The PDK used here is ASAP7 with modified .lib files: the timing, capacitance and power values were changed, while the .lef, .gds and wire RC files are unchanged. All results below are for the modified .lib, and differ from what the original PDK gives.

## src/rtl/uart_rx_pkg.sv

```systemverilog
// Shared types and helpers for the UART receive FIFO controller.
package uart_rx_pkg;

    localparam int unsigned DATA_W = 8;
    localparam int unsigned WORD_W = 11;

    // Error flag bit positions inside a received word
    localparam int unsigned ERR_PE = 8;
    localparam int unsigned ERR_FE = 9;
    localparam int unsigned ERR_BI = 10;

    typedef struct packed {
        logic              bi;
        logic              fe;
        logic              pe;
        logic [DATA_W-1:0] data;
    } rx_word_t;

    typedef enum logic {
        IDLE  = 1'b0,
        FLUSH = 1'b1
    } rx_ctrl_state_e;

    // FCR trigger select to FIFO fill level
    function automatic logic [3:0] trig_lut(input logic [1:0] sel);
        case (sel)
            2'b00:   trig_lut = 4'd1;
            2'b01:   trig_lut = 4'd4;
            2'b10:   trig_lut = 4'd8;
            default: trig_lut = 4'd14;
        endcase
    endfunction

endpackage

```

## src/rtl/uart_rx_timeout.sv

```systemverilog
// Character timeout: counts bit ticks while data waits unread in the FIFO.
// Instantiated only when UART_RX_TIMEOUT_EN is defined.
module uart_rx_timeout #(
    parameter int unsigned TO_TICKS = 40
) (
    input  logic clk,
    input  logic rstn,
    input  logic bit_tick,
    input  logic fifo_empty,
    input  logic push,
    input  logic pop,
    input  logic clr,
    output logic to_flag
);

    localparam int unsigned TW = $clog2(TO_TICKS);

    logic [TW-1:0] cnt;
    logic          at_max;

    assign at_max = (cnt == TW'(TO_TICKS - 1));

    // Tick counter, restarted by any FIFO activity, saturating at its last value
    always_ff @(posedge clk or negedge rstn) begin
        if (!rstn) begin
            cnt <= '0;
        end else if (push || pop || fifo_empty || clr) begin
            cnt <= '0;
        end else if (bit_tick && !at_max) begin
            cnt <= cnt + TW'(1);
        end
    end

    // Timeout flag, held until the host reads or the FIFO is flushed
    always_ff @(posedge clk or negedge rstn) begin
        if (!rstn) begin
            to_flag <= 1'b0;
        end else if (pop || clr) begin
            to_flag <= 1'b0;
        end else if (bit_tick && at_max && !push && !fifo_empty) begin
            to_flag <= 1'b1;
        end
    end

endmodule

```

## src/rtl/uart_rx_fifo_ctrl.sv

```systemverilog
// RX FIFO sequencer for the 16550-style UART: admission, overrun, RBR pops,
// LSR receive flags, error-entry count and receive interrupt.
// Optional character timeout enabled by defining UART_RX_TIMEOUT_EN.
module uart_rx_fifo_ctrl
    import uart_rx_pkg::*;
#(
    parameter  int unsigned DEPTH    = 16,
    parameter  int unsigned TO_TICKS = 40,
    localparam int unsigned CNT_W    = $clog2(DEPTH) + 1
) (
    input  logic              clk,
    input  logic              rstn,
    input  logic              rx_valid,
    input  logic [WORD_W-1:0] rx_word,
    input  logic              bit_tick,
    input  logic              rbr_rd,
    input  logic              lsr_rd,
    input  logic              fcr_rx_rst,
    input  logic [1:0]        fcr_trig,
    input  logic              ier_rda,
    input  logic              ier_rls,
    input  logic [CNT_W-1:0]  fifo_count,
    input  logic              fifo_empty,
    input  logic              fifo_full,
    input  logic [WORD_W-1:0] fifo_data,
    output logic              fifo_push,
    output logic              fifo_pop,
    output logic [WORD_W-1:0] fifo_wdata,
    output logic [DATA_W-1:0] rbr_data,
    output logic [4:0]        lsr_rx,
    output logic              data_ready,
    output logic              irq_rx
);

    rx_ctrl_state_e   state;
    rx_ctrl_state_e   state_nxt;
    rx_word_t         head;
    rx_word_t         inword;
    logic             flush_entry;
    logic             overrun;
    logic             head_evt;
    logic             apply_head;
    logic             in_err;
    logic             head_err;
    logic             bi;
    logic             fe;
    logic             pe;
    logic             oe;
    logic             to_flag;
    logic [CNT_W-1:0] err_cnt;
    logic [CNT_W-1:0] trig;

    assign head       = rx_word_t'(fifo_data);
    assign inword     = rx_word_t'(rx_word);
    assign fifo_wdata = rx_word;
    assign in_err     = |{inword.bi, inword.fe, inword.pe};
    assign head_err   = |{head.bi, head.fe, head.pe};
    assign apply_head = head_evt && (state == IDLE);

    // State register
    always_ff @(posedge clk or negedge rstn) begin
        if (!rstn) begin
            state <= IDLE;
        end else begin
            state <= state_nxt;
        end
    end

    // Next state: flush request starts a drain that ends once the FIFO is empty
    always_comb begin
        state_nxt = state;
        case (state)
            IDLE:    if (fcr_rx_rst) state_nxt = FLUSH;
            FLUSH:   if (fifo_empty) state_nxt = IDLE;
            default: state_nxt = IDLE;
        endcase
    end

    // FIFO strobes; pop is gated by non-empty so count 0 never sees push+pop
    always_comb begin
        fifo_push   = 1'b0;
        fifo_pop    = 1'b0;
        overrun     = 1'b0;
        flush_entry = 1'b0;
        case (state)
            IDLE: begin
                fifo_pop    = rbr_rd && !fifo_empty;
                fifo_push   = rx_valid && (!fifo_full || fifo_pop);
                overrun     = rx_valid && fifo_full && !fifo_pop;
                flush_entry = fcr_rx_rst;
            end
            FLUSH: begin
                fifo_pop = !fifo_empty;
            end
            default: ;
        endcase
    end

    // Marks a cycle where a new word has just reached the FIFO head
    always_ff @(posedge clk or negedge rstn) begin
        if (!rstn) begin
            head_evt <= 1'b0;
        end else begin
            head_evt <= (state == IDLE) &&
                        ((fifo_push && fifo_empty) ||
                         (fifo_pop && ((fifo_count > CNT_W'(1)) || fifo_push)));
        end
    end

    // Sticky line-status flags; a same-cycle set beats an LSR read clear
    always_ff @(posedge clk or negedge rstn) begin
        if (!rstn) begin
            bi <= 1'b0;
            fe <= 1'b0;
            pe <= 1'b0;
            oe <= 1'b0;
        end else begin
            oe <= overrun || (oe && !lsr_rd);
            if (flush_entry) begin
                bi <= 1'b0;
                fe <= 1'b0;
                pe <= 1'b0;
            end else begin
                bi <= (apply_head && head.bi) || (bi && !lsr_rd);
                fe <= (apply_head && head.fe) || (fe && !lsr_rd);
                pe <= (apply_head && head.pe) || (pe && !lsr_rd);
            end
        end
    end

    // Number of FIFO entries carrying any error flag
    always_ff @(posedge clk or negedge rstn) begin
        if (!rstn) begin
            err_cnt <= '0;
        end else if (flush_entry || (state == FLUSH)) begin
            err_cnt <= '0;
        end else begin
            case ({fifo_push && in_err, fifo_pop && head_err})
                2'b10:   err_cnt <= err_cnt + CNT_W'(1);
                2'b01:   err_cnt <= err_cnt - CNT_W'(1);
                default: err_cnt <= err_cnt;
            endcase
        end
    end

`ifdef UART_RX_TIMEOUT_EN
    uart_rx_timeout #(
        .TO_TICKS (TO_TICKS)
    ) u_timeout (
        .clk        (clk),
        .rstn       (rstn),
        .bit_tick   (bit_tick),
        .fifo_empty (fifo_empty),
        .push       (fifo_push),
        .pop        (fifo_pop),
        .clr        (flush_entry || (state == FLUSH)),
        .to_flag    (to_flag)
    );
`else
    logic unused_tick;
    assign unused_tick = bit_tick & (TO_TICKS != 0);
    assign to_flag     = 1'b0;
`endif

    assign trig       = CNT_W'(trig_lut(fcr_trig));
    assign rbr_data   = ((state == IDLE) && !fifo_empty) ? head.data : '0;
    assign lsr_rx     = {(err_cnt != '0), bi, fe, pe, oe};
    assign data_ready = !fifo_empty;
    assign irq_rx     = (ier_rda && ((fifo_count >= trig) || to_flag)) ||
                        (ier_rls && (bi || fe || pe || oe));

endmodule
```

## config.mk

```make
export PLATFORM = asap7
export DESIGN_NAME = uart_rx_fifo_ctrl
export DESIGN_NICKNAME = d
export VERILOG_FILES = /design/src/rtl/uart_rx_pkg.sv /design/src/rtl/uart_rx_timeout.sv /design/src/rtl/uart_rx_fifo_ctrl.sv
export SDC_FILE = /design/constraint.sdc
export NUM_CORES = 1
export LEC_CHECK = 0
export BC_NLDM_LIB_FILES = /design/modified/asap7sc7p5t_AO_RVT_FF_nldm_211120.lib /design/modified/asap7sc7p5t_INVBUF_RVT_FF_nldm_220122.lib /design/modified/asap7sc7p5t_OA_RVT_FF_nldm_211120.lib /design/modified/asap7sc7p5t_SIMPLE_RVT_FF_nldm_211120.lib /design/modified/asap7sc7p5t_SEQ_RVT_FF_nldm_220123.lib
export BUFFER_PORTS_ARGS = -buffer_cell BUFx2_ASAP7_75t_R
export CAP_MARGIN = 0
export CELL_PAD_IN_SITES_DETAIL_PLACEMENT = 1
export CELL_PAD_IN_SITES_GLOBAL_PLACEMENT = 1
export CORE_ASPECT_RATIO = 2
export CORE_MARGIN = 1
export CORE_UTILIZATION = 31
export CORNER = BC
export DETAILED_ROUTE_END_ITERATION = 7
export PLACE_DENSITY_LB_ADDON = 0.15
export SLEW_MARGIN = 30
export SYNTH_ARGS = -nofsm -noshare
export SYNTH_HDL_FRONTEND = slang
export SYNTH_SLANG_ARGS = --single-unit
```

## constraint.sdc

```tcl
# times in ps, capacitances in fF
create_clock -name clk -period 240 [get_ports clk]
set_input_delay 12 -clock clk [delete_from_list [all_inputs] [get_ports clk]]
set_output_delay 12 -clock clk [all_outputs]
set_load 5 [all_outputs]
```

## asap7_excerpts/config.mk

```make
# From asap7/config.mk (excerpt)
# A value set with ?= is a default, which the design's own settings replace.
export DONT_USE_CELLS          = *x1p*_ASAP7* *xp*_ASAP7*
export DONT_USE_CELLS          += SDF* ICG*
export IO_PLACER_H             ?= M4
export IO_PLACER_V             ?= M5
export MIN_ROUTING_LAYER       ?= M2
export MIN_CLK_ROUTING_LAYER   ?= M4
export MAX_ROUTING_LAYER       ?= M7
```

## asap7_excerpts/tech.lef

```lef
# From asap7/lef/asap7_tech_1x_201209.lef (excerpt)
LAYER M2
  TYPE ROUTING ;
  DIRECTION HORIZONTAL ;
  WIDTH 0.018 ;
  PITCH 0.045 0.036 ;
END M2
LAYER M3
  TYPE ROUTING ;
  DIRECTION VERTICAL ;
  PITCH 0.036 ;
  WIDTH 0.018 ;
END M3
LAYER M4
  TYPE ROUTING ;
  DIRECTION HORIZONTAL ;
  PITCH 0.048 ;
  WIDTH 0.024 ;
END M4
LAYER M5
  TYPE ROUTING ;
  DIRECTION VERTICAL ;
  PITCH 0.048 ;
  WIDTH 0.024 ;
END M5
LAYER M6
  TYPE ROUTING ;
  DIRECTION HORIZONTAL ;
  PITCH 0.064 ;
  WIDTH 0.032 ;
END M6
LAYER M7
  TYPE ROUTING ;
  DIRECTION VERTICAL ;
  PITCH 0.064 ;
  WIDTH 0.032 ;
  TYPE ROUTING ;
  DIRECTION VERTICAL ;
END M7
# From asap7/lef/asap7sc7p5t_28_R_1x_220121a.lef (excerpt)
SITE asap7sc7p5t
  CLASS CORE ;
  SIZE 0.054 BY 0.270 ;
END asap7sc7p5t
```

## asap7_excerpts/setRC.tcl

```tcl
# From asap7/setRC.tcl (excerpt)
# Resistance in kohm and capacitance in fF, per um of wire. Final timing uses extracted values instead.
set_layer_rc -layer M2 -resistance 4.62311E-02 -capacitance 1.84542E-01
set_layer_rc -layer M3 -resistance 3.63251E-02 -capacitance 1.53955E-01
set_layer_rc -layer M4 -resistance 2.03083E-02 -capacitance 1.89434E-01
set_layer_rc -layer M5 -resistance 1.93005E-02 -capacitance 1.71593E-01
set_layer_rc -layer M6 -resistance 1.18619E-02 -capacitance 1.76146E-01
set_layer_rc -layer M7 -resistance 1.25311E-02 -capacitance 1.47030E-01
set_wire_rc -signal -resistance 3.23151E-02 -capacitance 1.73323E-01
set_wire_rc -clock -resistance 5.13971E-02 -capacitance 1.44549E-01
```

## asap7_excerpts/modified/cells.lib

```liberty
/* modified .lib (not the original values) */
/* An excerpt, not the whole library; the values are the modified ones that the flow read. It holds,
   for a selection of cell families, the type with the most total area after synthesis of run 1.
   Some cells of the worst setup path after layout of run 1 are included. Some of that path's arcs
   have their delay table, with only the index points near the path's slews and loads. Of an arc's
   conditions, only those that set its delay on the path are kept. The other tables are samples, cut
   to their first index points. Units and nominal conditions, the same in each file, are given once.
   Other cells, attributes and tables are omitted. */
/* /design/modified/asap7sc7p5t_AO_RVT_FF_nldm_211120.lib (modified) */
library (asap7sc7p5t_AO_RVT_FF_nldm_211120) {
  delay_model : table_lookup;
  capacitive_load_unit (1,ff);
  leakage_power_unit : "1pW";
  time_unit : "1ps";
  voltage_unit : "1V";
  input_threshold_pct_fall : 50;
  input_threshold_pct_rise : 50;
  nom_voltage : 0.77;
  output_threshold_pct_fall : 50;
  output_threshold_pct_rise : 50;
  slew_lower_threshold_pct_fall : 10;
  slew_lower_threshold_pct_rise : 10;
  slew_upper_threshold_pct_fall : 90;
  slew_upper_threshold_pct_rise : 90;
  lu_table_template (delay_template_7x7_x1) {
    variable_1 : input_net_transition;
    variable_2 : total_output_net_capacitance;
  }
  cell (AO32x1_ASAP7_75t_R) {
    area : 0.11664;
    leakage_power () {
      value : 88.3437;
    }
    pin (Y) {
      direction : output;
      function : "(A1 * A2 * A3) + (B1 * B2)";
    }
    pin (A1) {
      direction : input;
      capacitance : 0.628204;
      rise_capacitance : 0.622667;
      fall_capacitance : 0.628204;
    }
    pin (A2) {
      direction : input;
      capacitance : 0.530803;
      rise_capacitance : 0.530803;
      fall_capacitance : 0.527018;
    }
    pin (A3) {
      direction : input;
      capacitance : 0.584716;
      rise_capacitance : 0.584716;
      fall_capacitance : 0.58063;
    }
    pin (B1) {
      direction : input;
      capacitance : 0.549077;
      rise_capacitance : 0.54823;
      fall_capacitance : 0.549077;
    }
    pin (B2) {
      direction : input;
      capacitance : 0.500691;
      rise_capacitance : 0.500691;
      fall_capacitance : 0.494889;
    }
  }
  cell (AOI221x1_ASAP7_75t_R) {
    area : 0.20412;
    pin (Y) {
      direction : output;
      function : "(!A1 * !B1 * !C) + (!A1 * !B2 * !C) + (!A2 * !B1 * !C) + (!A2 * !B2 * !C)";
      timing () {
        related_pin : "A2";
        timing_sense : negative_unate;
        timing_type : combinational;
        when : "(A1 * B1 * !B2 * !C)";
        cell_rise (delay_template_7x7_x1) {
          index_1 ("20, 40");
          index_2 ("0.72, 1.44, 2.88");
          values ( \
            "12.2368, 14.9126, 19.9221", \
            "14.3241, 17.2881, 22.7947" \
          );
        }
      }
    }
    pin (A1) {
      direction : input;
      capacitance : 1.1025;
      rise_capacitance : 1.08322;
      fall_capacitance : 1.1025;
    }
    pin (A2) {
      direction : input;
      capacitance : 1.05057;
      rise_capacitance : 1.03929;
      fall_capacitance : 1.05057;
    }
    pin (B1) {
      direction : input;
      capacitance : 1.10521;
      rise_capacitance : 1.08759;
      fall_capacitance : 1.10521;
    }
    pin (B2) {
      direction : input;
      capacitance : 1.05903;
      rise_capacitance : 1.04858;
      fall_capacitance : 1.05903;
    }
    pin (C) {
      direction : input;
      capacitance : 1.07728;
      rise_capacitance : 1.07728;
      fall_capacitance : 1.07595;
    }
  }
}
/* /design/modified/asap7sc7p5t_INVBUF_RVT_FF_nldm_220122.lib (modified) */
library (asap7sc7p5t_INVBUF_RVT_FF_nldm_211120) {
  lu_table_template (delay_template_7x7_x1) {
    variable_1 : input_net_transition;
    variable_2 : total_output_net_capacitance;
  }
  power_lut_template (power_template_7x7_x1) {
    variable_1 : input_transition_time;
    variable_2 : total_output_net_capacitance;
  }
  cell (BUFx2_ASAP7_75t_R) {
    area : 0.0729;
    leakage_power () {
      value : 85.239;
    }
    pin (Y) {
      direction : output;
      function : "A";
      timing () {
        related_pin : "A";
        timing_sense : positive_unate;
        timing_type : combinational;
        cell_rise (delay_template_7x7_x1) {
          index_1 ("5, 10, 20");
          index_2 ("1.44, 2.88, 5.76");
          values ( \
            "6.4165, 7.5729, 9.62345", \
            "7.1875, 8.34095, 10.3927", \
            "8.55385, 9.7001, 11.7467" \
          );
        }
      }
      internal_power () {
        related_pin : "A";
        rise_power (power_template_7x7_x1) {
          index_1 ("5, 10");
          index_2 ("1.44, 2.88");
          values ( \
            "0.310924, 0.325113", \
            "0.301617, 0.313972" \
          );
        }
      }
    }
    pin (A) {
      direction : input;
      capacitance : 0.669369;
      rise_capacitance : 0.669369;
      fall_capacitance : 0.668979;
    }
  }
  cell (INVx1_ASAP7_75t_R) {
    area : 0.04374;
    leakage_power () {
      value : 31.3116;
    }
    pin (Y) {
      direction : output;
      function : "!A";
      timing () {
        related_pin : "A";
        timing_sense : negative_unate;
        timing_type : combinational;
        cell_fall (delay_template_7x7_x1) {
          index_1 ("20, 40, 80");
          index_2 ("1.44, 2.88");
          values ( \
            "5.99452, 8.47175", \
            "7.67985, 11.0296", \
            "9.74975, 14.1724" \
          );
        }
      }
    }
    pin (A) {
      direction : input;
      capacitance : 0.895668;
      rise_capacitance : 0.895618;
      fall_capacitance : 0.895668;
    }
  }
}
/* /design/modified/asap7sc7p5t_OA_RVT_FF_nldm_211120.lib (modified) */
library (asap7sc7p5t_OA_RVT_FF_nldm_211120) {
  lu_table_template (delay_template_7x7_x1) {
    variable_1 : input_net_transition;
    variable_2 : total_output_net_capacitance;
  }
  cell (OA21x2_ASAP7_75t_R) {
    area : 0.10206;
    leakage_power () {
      value : 195.348;
    }
    pin (Y) {
      direction : output;
      function : "(A1 * B) + (A2 * B)";
      timing () {
        related_pin : "B";
        timing_sense : positive_unate;
        timing_type : combinational;
        when : "(A1 * A2)";
        cell_fall (delay_template_7x7_x1) {
          index_1 ("5, 10");
          index_2 ("1.44, 2.88");
          values ( \
            "9.72481, 11.3502", \
            "11.0255, 12.6308" \
          );
        }
      }
    }
    pin (A1) {
      direction : input;
      capacitance : 0.562705;
      rise_capacitance : 0.555209;
      fall_capacitance : 0.562705;
    }
    pin (A2) {
      direction : input;
      capacitance : 0.590126;
      rise_capacitance : 0.590126;
      fall_capacitance : 0.590063;
    }
    pin (B) {
      direction : input;
      capacitance : 0.579052;
      rise_capacitance : 0.579052;
      fall_capacitance : 0.572619;
    }
  }
}
/* /design/modified/asap7sc7p5t_SIMPLE_RVT_FF_nldm_211120.lib (modified) */
library (asap7sc7p5t_SIMPLE_RVT_FF_nldm_250407) {
  lu_table_template (delay_template_7x7) {
    variable_1 : input_net_transition;
    variable_2 : total_output_net_capacitance;
  }
  power_lut_template (power_template_7x7) {
    variable_1 : input_transition_time;
    variable_2 : total_output_net_capacitance;
  }
  cell (AND2x2_ASAP7_75t_R) {
    area : 0.08748;
    pin (Y) {
      direction : output;
      function : "(A * B)";
      timing () {
        related_pin : "B";
        timing_sense : positive_unate;
        timing_type : combinational;
        cell_rise (delay_template_7x7) {
          index_1 ("5, 10, 20");
          index_2 ("1.44, 2.88, 5.76");
          values ( \
            "11.2055, 13.1393, 16.4642", \
            "12.3257, 14.2511, 17.5863", \
            "14.379, 16.3034, 19.6544" \
          );
        }
      }
    }
    pin (A) {
      direction : input;
      capacitance : 0.508974;
      rise_capacitance : 0.508974;
      fall_capacitance : 0.498812;
    }
    pin (B) {
      direction : input;
      capacitance : 0.51931;
      rise_capacitance : 0.518525;
      fall_capacitance : 0.51931;
    }
  }
  cell (AND3x1_ASAP7_75t_R) {
    area : 0.08748;
    cell_leakage_power : 81.2477;
    leakage_power () {
      value : 81.2477;
    }
    pin (Y) {
      direction : output;
      function : "(A * B * C)";
      internal_power () {
        related_pin : "C";
        rise_power (power_template_7x7) {
          index_1 ("5, 10, 20");
          index_2 ("0.72, 1.44");
          values ( \
            "0.336776, 0.345922", \
            "0.326846, 0.335893", \
            "0.317632, 0.323551" \
          );
        }
      }
    }
    pin (A) {
      direction : input;
      capacitance : 0.58799;
      rise_capacitance : 0.58718;
      fall_capacitance : 0.58799;
    }
    pin (B) {
      direction : input;
      capacitance : 0.551202;
      rise_capacitance : 0.551202;
      fall_capacitance : 0.541148;
    }
    pin (C) {
      direction : input;
      capacitance : 0.580875;
      rise_capacitance : 0.580875;
      fall_capacitance : 0.57013;
    }
  }
  cell (FAx1_ASAP7_75t_R) {
    area : 0.20412;
    cell_leakage_power : 168.699;
    leakage_power () {
      value : 168.699;
    }
    pin (CON) {
      direction : output;
      function : "(!A * !B) + (!A * !CI) + (!B * !CI)";
      timing () {
        related_pin : "CI";
        timing_sense : negative_unate;
        timing_type : combinational;
        when : "(!A * B)";
        cell_rise (delay_template_7x7) {
          index_1 ("5, 10");
          index_2 ("2.88, 5.76");
          values ( \
            "23.4325, 37.4716", \
            "24.8471, 38.9309" \
          );
        }
      }
    }
    pin (SN) {
      direction : output;
      function : "(A * B * !CI) + (A * !B * CI) + (!A * B * CI) + (!A * !B * !CI)";
    }
    pin (A) {
      direction : input;
      capacitance : 2.51323;
      rise_capacitance : 2.51323;
      fall_capacitance : 2.51092;
    }
    pin (B) {
      direction : input;
      capacitance : 2.75764;
      rise_capacitance : 2.75361;
      fall_capacitance : 2.75764;
    }
    pin (CI) {
      direction : input;
      capacitance : 2.03109;
      rise_capacitance : 2.02832;
      fall_capacitance : 2.03109;
    }
  }
  cell (NAND2x1_ASAP7_75t_R) {
    area : 0.08748;
    cell_leakage_power : 149.697;
    leakage_power () {
      value : 149.697;
    }
    pin (Y) {
      direction : output;
      function : "(!A) + (!B)";
      timing () {
        related_pin : "A";
        timing_sense : negative_unate;
        timing_type : combinational;
        cell_rise (delay_template_7x7) {
          index_1 ("5, 10");
          index_2 ("0.72, 1.44, 2.88");
          values ( \
            "4.42032, 5.5616, 7.7801", \
            "5.35457, 6.50267, 8.73628" \
          );
        }
      }
    }
    pin (A) {
      direction : input;
      capacitance : 1.23004;
      rise_capacitance : 1.23004;
      fall_capacitance : 1.19165;
    }
    pin (B) {
      direction : input;
      capacitance : 1.23183;
      rise_capacitance : 1.22999;
      fall_capacitance : 1.23183;
    }
  }
  cell (NOR2x1_ASAP7_75t_R) {
    area : 0.08748;
    cell_leakage_power : 88.076;
    leakage_power () {
      value : 88.076;
    }
    pin (Y) {
      direction : output;
      function : "(!A * !B)";
      timing () {
        related_pin : "A";
        timing_sense : negative_unate;
        timing_type : combinational;
        cell_rise (delay_template_7x7) {
          index_1 ("5, 10, 20");
          index_2 ("0.72, 1.44");
          values ( \
            "3.98137, 5.08985", \
            "4.69651, 5.84037", \
            "5.61784, 6.98163" \
          );
        }
      }
    }
    pin (A) {
      direction : input;
      capacitance : 1.11123;
      rise_capacitance : 1.07381;
      fall_capacitance : 1.11123;
    }
    pin (B) {
      direction : input;
      capacitance : 1.12627;
      rise_capacitance : 1.12627;
      fall_capacitance : 1.12427;
    }
  }
  cell (OR3x1_ASAP7_75t_R) {
    area : 0.08748;
    cell_leakage_power : 150.71;
    leakage_power () {
      value : 150.71;
    }
    pin (Y) {
      direction : output;
      function : "(A) + (B) + (C)";
    }
    pin (A) {
      direction : input;
      capacitance : 0.889025;
      rise_capacitance : 0.889025;
      fall_capacitance : 0.887355;
    }
    pin (B) {
      direction : input;
      capacitance : 0.833934;
      rise_capacitance : 0.817986;
      fall_capacitance : 0.833934;
    }
    pin (C) {
      direction : input;
      capacitance : 0.878924;
      rise_capacitance : 0.861102;
      fall_capacitance : 0.878924;
    }
  }
  cell (OR5x1_ASAP7_75t_R) {
    area : 0.11664;
    pin (Y) {
      direction : output;
      function : "(A) + (B) + (C) + (D) + (E)";
      timing () {
        related_pin : "A";
        timing_sense : positive_unate;
        timing_type : combinational;
        cell_fall (delay_template_7x7) {
          index_1 ("20, 40, 80");
          index_2 ("0.72, 1.44");
          values ( \
            "19.2643, 21.4275", \
            "22.661, 24.863", \
            "27.7634, 29.9011" \
          );
        }
      }
    }
    pin (A) {
      direction : input;
      capacitance : 0.771582;
      rise_capacitance : 0.771582;
      fall_capacitance : 0.768993;
    }
    pin (B) {
      direction : input;
      capacitance : 0.71057;
      rise_capacitance : 0.695074;
      fall_capacitance : 0.71057;
    }
    pin (C) {
      direction : input;
      capacitance : 0.707845;
      rise_capacitance : 0.691597;
      fall_capacitance : 0.707845;
    }
    pin (D) {
      direction : input;
      capacitance : 0.708397;
      rise_capacitance : 0.690887;
      fall_capacitance : 0.708397;
    }
    pin (E) {
      direction : input;
      capacitance : 0.763843;
      rise_capacitance : 0.745217;
      fall_capacitance : 0.763843;
    }
  }
  cell (TIEHIx1_ASAP7_75t_R) {
    area : 0.04374;
    cell_leakage_power : 1.6605;
    leakage_power () {
      value : 1.6605;
    }
    pin (H) {
      direction : output;
      function : "1";
    }
  }
  cell (XNOR2x2_ASAP7_75t_R) {
    area : 0.16038;
    cell_leakage_power : 155.909;
    leakage_power () {
      value : 155.909;
    }
    pin (Y) {
      direction : output;
      function : "(A * B) + (!A * !B)";
      timing () {
        related_pin : "B";
        timing_sense : non_unate;
        timing_type : combinational;
        cell_rise (delay_template_7x7) {
          index_1 ("5, 10");
          index_2 ("1.44, 2.88, 5.76");
          values ( \
            "9.73459, 10.8257, 12.7754", \
            "10.439, 11.5268, 13.4789" \
          );
        }
      }
    }
    pin (A) {
      direction : input;
      capacitance : 1.12553;
      rise_capacitance : 1.11886;
      fall_capacitance : 1.12553;
    }
    pin (B) {
      direction : input;
      capacitance : 1.05491;
      rise_capacitance : 1.05491;
      fall_capacitance : 0.954946;
    }
  }
}
/* /design/modified/asap7sc7p5t_SEQ_RVT_FF_nldm_220123.lib (modified) */
library (asap7sc7p5t_SEQ_RVT_FF_nldm_220123) {
  lu_table_template (delay_template_7x7) {
    variable_1 : input_net_transition;
    variable_2 : total_output_net_capacitance;
  }
  power_lut_template (passive_power_template_7x1) {
    variable_1 : input_transition_time;
  }
  cell (DFFASRHQNx1_ASAP7_75t_R) {
    area : 0.37908;
    leakage_power () {
      value : 263.126;
    }
    pin (QN) {
      direction : output;
      function : "IQN";
      timing () {
        related_pin : "CLK";
        timing_sense : non_unate;
        timing_type : rising_edge;
        cell_fall (delay_template_7x7) {
          index_1 ("5, 10, 20");
          index_2 ("2.88, 5.76, 11.52");
          values ( \
            "33.6648, 40.6007, 51.7865", \
            "34.772, 41.7059, 52.8913", \
            "36.7914, 43.7256, 54.909" \
          );
        }
      }
    }
    pin (CLK) {
      direction : input;
      capacitance : 0.442774;
      rise_capacitance : 0.442774;
      fall_capacitance : 0.442603;
      internal_power () {
        when : "(!D * !RESETN * !SETN * !QN)";
        rise_power (passive_power_template_7x1) {
          index_1 ("5, 10, 20");
          values ( \
            "0.538545, 0.530753, 0.523205" \
          );
        }
      }
    }
    pin (D) {
      direction : input;
      capacitance : 0.548618;
      rise_capacitance : 0.548618;
      fall_capacitance : 0.54605;
    }
    pin (RESETN) {
      direction : input;
      capacitance : 0.70656;
      rise_capacitance : 0.70656;
      fall_capacitance : 0.704267;
    }
    pin (SETN) {
      direction : input;
      capacitance : 1.02472;
      rise_capacitance : 1.02266;
      fall_capacitance : 1.02472;
    }
    ff (IQN,IQNN) {
      clear : "!SETN";
      clocked_on : "CLK";
      next_state : "!D";
      preset : "!RESETN";
    }
  }
}
```

Results with the modified .lib:
* Cells and area after synthesis of run 1, for the excerpt's cell types
Instances and area:
- DFFASRHQNx1 | count 11, total area 4.170 µm²
- BUFx2 | count 19, total area 1.385 µm²
- AND3x1 | count 11, total area 0.962 µm²
- INVx1 | count 20, total area 0.875 µm²
- AND2x2 | count 8, total area 0.700 µm²
- AO32x1 | count 5, total area 0.583 µm²
- FAx1 | count 2, total area 0.408 µm²
- OA21x2 | count 4, total area 0.408 µm²
- NAND2x1 | count 4, total area 0.350 µm²
- XNOR2x2 | count 2, total area 0.321 µm²
- NOR2x1 | count 3, total area 0.262 µm²
- OR3x1 | count 3, total area 0.262 µm²
- AOI221x1 | count 1, total area 0.204 µm²
- OR5x1 | count 1, total area 0.117 µm²
- TIEHIx1 | count 1, total area 0.044 µm²
- other types (13) | count 20, total area 2.318 µm²
- all cells | count 115, total area 13.370 µm²

* Slew, load and delay along the final worst setup path of run 1
With extracted wires. A load is pins plus wire; the timer also models wire resistance, so a delay can differ from the table's value at that load.
Start of the path: path kind reg2reg, launch clock arrival 13.9 ps
Arc by arc:
- DFFASRHQNx1 | arc CLK to QN, transitions rise to fall, wire delay to the input 0.0 ps, input transition 6.8 ps, fanout 7, load 6.85 fF, arc delay 42.6 ps, arrival at the output 56.5 ps
- AOI221x1 | arc A2 to Y, transitions fall to rise, wire delay to the input 0.7 ps, input transition 34.6 ps, fanout 3, load 2.78 fF, arc delay 21.5 ps, arrival at the output 78.7 ps
- OA31x2 | arc B1 to Y, transitions rise to rise, wire delay to the input 0.3 ps, input transition 30.2 ps, fanout 5, load 6.78 fF, arc delay 26.8 ps, arrival at the output 105.8 ps
- INVx1 | arc A to Y, transitions rise to fall, wire delay to the input 0.8 ps, input transition 20.6 ps, fanout 1, load 2.10 fF, arc delay 7.1 ps, arrival at the output 113.7 ps
- FAx1 | arc CI to CON, transitions fall to rise, wire delay to the input 0.1 ps, input transition 9.2 ps, fanout 3, load 3.79 fF, arc delay 29.0 ps, arrival at the output 142.8 ps
- FAx1 | arc CI to CON, transitions rise to fall, wire delay to the input 0.2 ps, input transition 55.6 ps, fanout 2, load 2.03 fF, arc delay 27.3 ps, arrival at the output 170.3 ps
- OR5x1 | arc A to Y, transitions fall to fall, wire delay to the input 0.1 ps, input transition 35.4 ps, fanout 1, load 0.62 fF, arc delay 21.6 ps, arrival at the output 192.0 ps
- OA21x2 | arc B to Y, transitions fall to fall, wire delay to the input 0.0 ps, input transition 7.4 ps, fanout 1, load 1.02 fF, arc delay 9.8 ps, arrival at the output 201.9 ps
- XNOR2x2 | arc B to Y, transitions fall to rise, wire delay to the input 0.1 ps, input transition 5.4 ps, fanout 1, load 0.55 fF, arc delay 9.1 ps, arrival at the output 211.1 ps
- AND2x2 | arc B to Y, transitions rise to rise, wire delay to the input 0.0 ps, input transition 3.0 ps, fanout 1, load 0.59 fF, arc delay 9.6 ps, arrival at the output 220.7 ps
End of the path: arrival 220.7 ps, data required time 243.8 ps, setup slack 23.1 ps

Results with the modified .lib:
==> results of run 1 <==
## path summary, 6_finish.rpt
kind / endpoint / slack, ps / cells after the start
hold reg to reg: err_cnt[2] / 30 / 1
setup / recovery: err_cnt[3] / 23 / 9
max in group asynchronous: err_cnt[4] / 219 / 4
min in group clk: bi / 11 / 3
hold / removal: err_cnt[2] / 5 / 3
setup reg to reg: err_cnt[3] / 23 / 9
## area by class of cell
cell class / count / share of cell area [%]
multi-input combinational: 63 / 36.5
sequential: 11 / 22.4
timing repair buffer: 54 / 21.2
tap: 68 / 10.6
inverter: 21 / 5.16
tie: 11 / 2.58
clock buffer: 4 / 1.56
## critical path: stages (launching register included)
cell and delay [ps]:
DFFASRHQNx1 43, AOI221x1 22, OA31x2 27, INVx1 7, FAx1 29, FAx1 27
OR5x1 22, OA21x2 10, XNOR2x2 9, AND2x2 10
## flip-flops by register name, summed over array words and instances, names as in the netlist
signal	count
bi	1
err_cnt	5
fe	1
head_evt	1
oe	1
pe	1
state	1
## power by group through the flow
| stage | Sequential, mW | Combinational [mW] | Clock (mW) |
|---|---|---|---|
| detailed placement | 0.0971 | 0.123 | 0 |
| CTS | 0.0961 | 0.125 | 0.0523 |
| finish | 0.0961 | 0.123 | 0.0513 |
| global placement | 0.0969 | 0.123 | 0 |
| global route | 0.0965 | 0.129 | 0.0541 |
| floorplan | 0.0953 | 0.0996 | 0 |
## repair_timing
item / 4_1_cts / 5_1_grt
setup buffers: 0 / 0
endpoints found under the setup margin: 0 / 0
hold endpoints to repair: 11 / 0
hold buffers: 3 / 0
## cell usage after synthesis (3+ instances only)
cell type	n	area, µm²
BUFx2	19	1.39
DFFASRHQNx1	11	4.17
INVx1	20	0.875
OR3x1	3	0.262
AND4x1	3	0.306
NAND2x1	4	0.350
NOR2x1	3	0.262
AND3x1	11	0.962
OA21x2	4	0.408
AND2x2	8	0.700
AO32x1	5	0.583
## layout by cell type, fill, tap and decap left out, drive strengths merged
cell / Yosys / routed
AO21: 4 / 4
OAI21: 2 / 2
OR5: 1 / 1
AND5: 1 / 1
AO32: 5 / 5
DFFASRHQN: 11 / 11
AOI21: 1 / 1
OR4: 2 / 2
XNOR2: 2 / 2
OA21: 4 / 4
OR3: 3 / 3
NAND2: 4 / 4
OA31: 1 / 1
AND3: 11 / 11
TIEHI: 1 / 11
INV: 21 / 21
FA: 2 / 2
AOI221: 1 / 1
NOR2: 3 / 3
AO221: 1 / 1
AND2: 9 / 9
AND4: 3 / 3
OA211: 2 / 2
BUF: 19 / 58
AO22: 1 / 1
## through the flow
step / cell area [µm²] / util [%] / hold WS, ps / worst slack (ps)
2_1_floorplan: 13.8 / - / -0.171 / 39.4
3_3_place_gp: 18.1 / 43.0 / 11.6 / 26.7
3_5_place_dp: 18.1 / 43.0 / 11.5 / 24.2
4_1_cts: 18.6 / 44.3 / 4.24 / 23.0
5_1_grt: 18.6 / 44.3 / 5.19 / 15.5
6_report: 18.6 / 44.3 / 4.68 / 23.1
## kinds of logic (layout without fill, tap and decap cells)
logic type	count (synthesis)	count (layout)	synth area share [%]
simple gates	37	37	25.6
fa+ha+maj	2	2	3.05
flops	11	11	31.2
compound gates	22	22	19.8
buf+inv	40	79	17.6
other cells	1	11	0.327
xor+xnor	2	2	2.40
## metal layers
layer,vias up,global-route usage [%],wire (µm)
M1,456,-,-
M2,554,9.47,94
M3,81,9.81,141
M4,37,2.08,33
M5,4,2.69,21
M6,0,0.183,0
M7,-,0,0
==> impl_metrics.json, run 1 <==
{
  "drc": 0,
  "synth_cell_type_count": 28,
  "startpoint": "state",
  "status": "completed",
  "vias": 1132,
  "antenna_left": 0,
  "dieWidth_um": 6.64,
  "p_clk_share_pct": 18.9,
  "grt_use_total_pct": 4.93,
  "synth_ff_type": "DFFASRHQNx1",
  "clk_pin_slew_ps": 7,
  "crit_type": "reg -> reg",
  "htree_levels": 1,
  "postSynthAreaPerCell_um2": 0.116,
  "syn_area_um2": 13.4,
  "core_area_um2": 42.1,
  "layoutNonFillerInstCount": 232,
  "ys_seq_area_share_pct": 31.2,
  "finalCritPeriodShare_pct": 90.4,
  "grt_pass1_vias": 1202,
  "p_leak_nw": 11.4,
  "power_mw": 0.271,
  "insertion_delay_ps": 14,
  "fin_crit_ps": 217,
  "slew_viol_final": 0,
  "numPortBuffers": 50,
  "route.detailed.vias_per_inst": 4.88,
  "drtIter0Drc": 7,
  "ys_warn_count": 1,
  "tightestPinTransition_ps": 55.6,
  "place_congestion": 0.506,
  "cts.root.buffer_cell": "BUFx2",
  "max_freq_mhz": 4610,
  "net-switching-power_mw": 0.0884,
  "cts_resized": 0,
  "syn2layout_area_growth_pct": 39.5,
  "rsz0062_at_grt": "false",
  "ys_ff_latch": 11,
  "worstReg2RegStart": "state",
  "die_h_um": 11.3,
  "p_per_area_nw_per_um2": 14500,
  "dp.final_hpwl_um": 262,
  "nets": 207,
  "fillCellCount": 326,
  "numPlacedInstances": 225,
  "cts.path.max_buffers": 2,
  "gr-total-overflow": 0,
  "synth_cells": 115,
  "hold_violations": 0,
  "cp.arrival_ps": 221,
  "p_int_mw": 0.182,
  "setup_viol_count_final": 0,
  "multiInputGateArea_um2": 6.81,
  "grt_max_degree": 18,
  "first_pass_iters": 2,
  "routed_wl_um": 292,
  "wl_per_cell_um": 1.26,
  "p_seq_share_pct": 35.5,
  "clock_skew_ps": 0.748,
  "switching_share_pct": 32.7,
  "diodes": 0,
  "cts_tree": "done",
  "num_rows": 34,
  "critical_path.startpoint_type": "flip-flop",
  "vdd_drop_max_mv": 3.40,
  "slew_headroom_pct": 82.6,
  "power_frac_comb_pct": 45.6,
  "num_io_pins": 68,
  "drive_above_1_share_pct": 48.2,
  "hp-class": "in -> async",
  "initial_core_util_pct": 31.7,
  "synth_async_sr_flop_share_pct": 100,
  "setup_tns_ps": 0,
  "regArea_um2": 4.17,
  "max-cap-violations": 0,
  "dieArea_um2": 75.0,
  "cp_max_fo": 7,
  "clock-sinks": 11,
  "endpoint_kind": "flip-flop",
  "numCtsBuffers": 3,
  "grt_first_pass_wirelength_um": 481,
  "critical_path_required_ps": 244
}
(Power assumes the default switching activity.)
==> run 2: changes to the inputs <==
CELL_PAD_IN_SITES_DETAIL_PLACEMENT = unset   (was 1)
CELL_PAD_IN_SITES_GLOBAL_PLACEMENT = unset   (was 1)
CORE_ASPECT_RATIO = unset   (was 2)
CORE_UTILIZATION = 44   (was 31)
Results with the modified .lib:
==> run 2 against run 1 <==
- clock skew up 0.060 ps
- count of clock-buffer cells in the layout unchanged
- largest power group unchanged
- routed wire length increased by 6.5%
- power up 0.70%
- die area down 25%
- sequential share of layout area rose by 1.0 points
- non-clock buffer count unchanged
- via count increased by 2.6%
- combinational power hardly changed
- fmax rose by 3.3%
==> impl_metrics.json, run 2 (synthesis results as in run 1) <==
{
  "status": "completed",
  "drtIter0Drc": 31,
  "drc": 0,
  "num_io_pins": 68,
  "fin_crit_ps": 210,
  "grt_first_pass_wirelength_um": 511,
  "post_cts.repair.setup_buffers": 0,
  "cts_tree": "done",
  "clock-sinks": 11,
  "cts.path.max_buffers": 2,
  "antenna_left": 0,
  "gr-total-overflow": 0,
  "route.detailed.vias_per_inst": 5.69,
  "die_h_um": 7.51,
  "cts_hold_buf": 3,
  "mostFrequentLayoutCell": "BUFx2",
  "wl_per_cell_um": 1.52,
  "fillCellCount": 193,
  "crit_type": "reg -> reg",
  "hold_violations": 0,
  "cp.arrival_ps": 214,
  "cts_resized": 0,
  "path_cells": "BUFx3, NAND2x1, OA31x2, INVx1, FAx1, FAx1, OR5x1, OA21x2, XNOR2x2, AND2x2",
  "initial_core_util_pct": 45.4,
  "p_seq_share_pct": 34.5,
  "rsz0062_at_grt": "false",
  "core_area_um2": 29.5,
  "switching_share_pct": 33.1,
  "clock_skew_ps": 0.808,
  "tightestPinTransition_ps": 56.9,
  "place_congestion": 0.549,
  "largest_reg_flops": 5,
  "cp_slowest_cell": "DFFASRHQNx1",
  "p_int_mw": 0.182,
  "hp-class": "in -> async",
  "p_clk_share_pct": 19.4,
  "critical_path.startpoint_type": "flip-flop",
  "cp_max_fo": 22,
  "endpoint_kind": "flip-flop",
  "drive_above_1_share_pct": 48.2,
  "diodes": 0,
  "num_rows": 20,
  "slew_headroom_pct": 82.2,
  "vdd_drop_max_mv": 5.67,
  "net-switching-power_mw": 0.0903,
  "dieWidth_um": 7.51,
  "first_pass_iters": 2,
  "vias": 1161,
  "power_frac_comb_pct": 46.1,
  "layout_common_cells": "BUFx2 (57), INVx1 (20), AND3x1 (11), DFFASRHQNx1 (11), TIEHIx1 (11)",
  "routed_wl_um": 311,
  "p_leak_nw": 11.4,
  "wl_m3_um": 127,
  "dp.final_hpwl_um": 265,
  "nets": 207,
  "slew_viol_final": 0,
  "grt_max_degree": 23,
  "syn2layout_area_growth_pct": 33.4,
  "max-cap-violations": 0,
  "max_freq_mhz": 4760,
  "finalCritPeriodShare_pct": 87.5,
  "regMostFlops": "err_cnt",
  "insertion_delay_ps": 14,
  "clk_pin_slew_ps": 7,
  "critPathMostFrequentCell": "FAx1",
  "cts.root.buffer_cell": "BUFx2",
  "layoutNonFillerInstCount": 204,
  "critPathMaxStageDelay_ps": 31,
  "dieArea_um2": 56.4,
  "grt_use_total_pct": 6.92,
  "numPortBuffers": 50,
  "htree_levels": 1,
  "p_per_area_nw_per_um2": 15300,
  "numPlacedInstances": 197,
  "setup_tns_ps": 0,
  "numCtsBuffers": 3,
  "grt_pass1_vias": 1168,
  "setup_viol_count_final": 0,
  "wl_m2_um": 104,
  "critical_path_required_ps": 244,
  "m4_length_um": 53
}
==> run 2: cell counts in the layout (fill, tap and decap cells not counted) <==
No cell type changed its count.
==> run 2: worst max-delay path: cells and delay by family, from the launching register on <==
family,cells,cell delay (ps)
adder cells (fa/ha/maj),2,60
XOR/XNOR,1,9
flip-flops,1,31
buffers and inverters,2,21
AO/OA/AOI/OAI,2,33
AND/OR/NAND/NOR,3,43
==> run 2: power groups by stage <==
| stage | clock, mW | combinational, mW | sequential [mW] |
|---|---|---|---|
| 4_1_cts | 0.0542 | 0.126 | 0.0940 |
| 6_report | 0.0530 | 0.126 | 0.0940 |
| 3_3_place_gp | 0 | 0.123 | 0.0950 |
| 3_5_place_dp | 0 | 0.124 | 0.0951 |
| 2_1_floorplan | 0 | 0.0996 | 0.0953 |
| 5_1_grt | 0.0556 | 0.131 | 0.0944 |
==> run 2: worst paths after layout <==
kind	startpoint	end	slack, ps	cells after the start
max	state	err_cnt[3]	30	10
min	rstn	state	3	3
max reg2reg	state	err_cnt[3]	30	10
min reg2reg	err_cnt[2]	err_cnt[2]	30	1
max in group asynchronous	rstn	oe	219	4
min in group clk	fcr_rx_rst	fe	10	3
==> run 2: area by class of cell <==
cell class | count | area [µm²] | area share (%)
multi-input combinational | 63 | 6.81 | 38.2
sequential | 11 | 4.17 | 23.4
timing repair buffer | 54 | 3.95 | 22.2
tap | 40 | 1.17 | 6.54
inverter | 21 | 0.962 | 5.40
tie | 11 | 0.481 | 2.70
clock buffer | 4 | 0.292 | 1.64
==> run 2: routing by layer <==
layer	vias to the layer above	track usage (%)
M7	-	0
M6	0	0.225
M5	4	3.74
M4	31	5.97
M3	78	11.6
M2	592	13.2
M1	456	-
==> run 2: per-stage QoR <==
| step | utilization (%) | hold slack [ps] | power (mW) | setup slack, ps | area, µm² |
|---|---|---|---|---|---|
| 2_1_floorplan | - | -0.171 | 0.195 | 39.4 | 13.8 |
| 3_3_place_gp | 58.8 | 12.0 | 0.218 | 38.2 | 17.3 |
| 3_5_place_dp | 58.8 | 12.5 | 0.219 | 33.0 | 17.3 |
| 4_1_cts | 60.5 | 2.25 | 0.274 | 32.0 | 17.8 |
| 5_1_grt | 60.5 | 3.15 | 0.281 | 25.0 | 17.8 |
| 6_report | 60.5 | 2.55 | 0.273 | 30.1 | 17.8 |
==> run 3: changes to the inputs <==
CELL_PAD_IN_SITES_DETAIL_PLACEMENT = 0   (was unset)
CELL_PAD_IN_SITES_GLOBAL_PLACEMENT = 1   (was unset)
CORE_ASPECT_RATIO = 2   (was unset)
CORE_UTILIZATION = 31   (was 44)
Results with the modified .lib:
==> run 3 against run 2 <==
- register-to-register slack worse by 7 ps
- combinational power barely moved
- critical endpoint unchanged
- critical path depth fell by 1
- routed wire length fell by 7.7%
- sequential share of layout area is 1.0 points lower
- via count decreased by 0.86%
- count of clock-buffer cells in the layout stayed put
- clock skew fell by 0.29 ps
- setup slack got worse by 7.3 ps
- die area increased by 33%
- first-iteration DRC count fell by 65%
- global-route usage down 2.1 points
==> impl_metrics.json, run 3 (synthesis results as in run 1) <==
{
  "status": "completed",
  "diodes": 0,
  "cts.path.max_buffers": 2,
  "crit_type": "reg -> reg",
  "slew_viol_final": 0,
  "final_core_util_pct": 44.3,
  "numCtsBuffers": 3,
  "setup_tns_ps": 0,
  "num_io_pins": 68,
  "finalCritPeriodShare_pct": 90.5,
  "m4_length_um": 31,
  "routed_wl_um": 287,
  "grt_max_degree": 18,
  "drive_above_1_share_pct": 48.2,
  "cts_resized": 0,
  "clock-sinks": 11,
  "cp_max_fo": 7,
  "grt_pass1_vias": 1122,
  "first_pass_iters": 4,
  "critical_path_required_ps": 244,
  "drc": 0,
  "critical_path.startpoint_type": "flip-flop",
  "rsz0062_at_grt": "false",
  "clk_pin_slew_ps": 7,
  "drtIter0Drc": 11,
  "worstReg2RegStart": "state",
  "place_congestion": 0.506,
  "dp.final_hpwl_um": 251,
  "antenna_left": 0,
  "wl_per_cell_um": 1.24,
  "vdd_drop_max_mv": 4.05,
  "syn2layout_area_growth_pct": 39.5,
  "wl_m3_um": 134,
  "p_per_area_nw_per_um2": 14600,
  "setup_viol_count_final": 0,
  "dieArea_um2": 75.0,
  "largest_reg_flops": 5,
  "core_area_um2": 42.1,
  "num_rows": 34,
  "hold_violations": 0,
  "slew_headroom_pct": 82.5,
  "cts_tree": "done",
  "p_leak_nw": 11.4,
  "dieWidth_um": 6.64,
  "vias": 1151,
  "regMostFlops": "err_cnt",
  "rr_worst_depth": 9,
  "tightestPinTransition_ps": 55.9,
  "regArea_um2": 4.17,
  "grt_use_total_pct": 4.86,
  "nets": 207,
  "fin_crit_ps": 217,
  "mostFrequentLayoutCell": "BUFx2",
  "initial_core_util_pct": 31.7,
  "insertion_delay_ps": 14,
  "r2r_end": "err_cnt[3]",
  "cts.root.buffer_cell": "BUFx2",
  "gr-total-overflow": 0,
  "endpoint_kind": "flip-flop",
  "grt_first_pass_wirelength_um": 462,
  "fillCellCount": 267,
  "clock_skew_ps": 0.522,
  "cp.arrival_ps": 221,
  "hp-class": "in -> async",
  "htree_levels": 1,
  "max_freq_mhz": 4600,
  "multiInputGateArea_um2": 6.81,
  "wl_m2_um": 96,
  "r2r_setup_slack_ps": 23,
  "numPortBuffers": 50,
  "route.detailed.vias_per_inst": 4.96,
  "die_h_um": 11.3,
  "layout_common_cells": "BUFx2 (57), INVx1 (20), AND3x1 (11), DFFASRHQNx1 (11), TIEHIx1 (11)",
  "max-cap-violations": 0
}
-- run 3: cell counts in the layout (fill, tap and decap cells not counted) --
No cell type changed its count.
-- run 3: layer usage --
metal	track usage (%)	vias up
M7	0	-
M1	-	456
M2	9.37	587
M6	0.183	0
M4	2.37	39
M5	3.25	4
M3	8.94	65
-- run 3: area by class of cell --
cell class / count / area share [%]
Clock buffer: 4 / 1.56
Inverter: 21 / 5.16
Multi-Input combinational cell: 63 / 36.5
Tie cell: 11 / 2.58
Timing Repair Buffer: 54 / 21.2
Sequential cell: 11 / 22.4
Tap cell: 68 / 10.6
-- run 3: repair_timing --
| action | in CTS | in global routing |
|---|---|---|
| endpoints found under the hold margin | 11 | 0 |
| hold buffers | 3 | 0 |
| setup buffers | 0 | 0 |
-- run 3: worst max-delay path: stages (launching register included) --
cell	delay (ps)
DFFASRHQNx1	42
AOI221x1	22
OA31x2	27
INVx1	7
FAx1	29
FAx1	28
OR5x1	22
OA21x2	10
XNOR2x2	9
AND2x2	10
-- run 3: how the worst max path moves through the flow --
stage / from / endpoint / slack (ps)
finish: state / err_cnt[3] / 23
CTS: state / err_cnt[3] / 23
detailed placement: state / err_cnt[3] / 24
floorplan: state / err_cnt[3] / 39
global placement: state / err_cnt[3] / 27
global route: state / err_cnt[3] / 15
-- run 3: power breakdown --
group	total (mW)	switching [mW]	internal, mW
combinational	0.123	0.0597	0.0637
sequential	0.0959	0.00801	0.0879
clock	0.0523	0.0215	0.0308
-- run 3: metrics by stage --
step                std cells  setup WS [ps]  power (mW)  cell area (µm²)  hold slack (ps)
floorplan                 125           39.4       0.195             13.8           -0.171
global placement          225           26.7       0.220             18.1             11.6
detailed placement        225           23.8       0.220             18.1             11.6
CTS                       232           22.7       0.273             18.6             3.33
global route              232           15.2       0.281             18.6             3.76
finish                    232           22.8       0.272             18.6             3.92
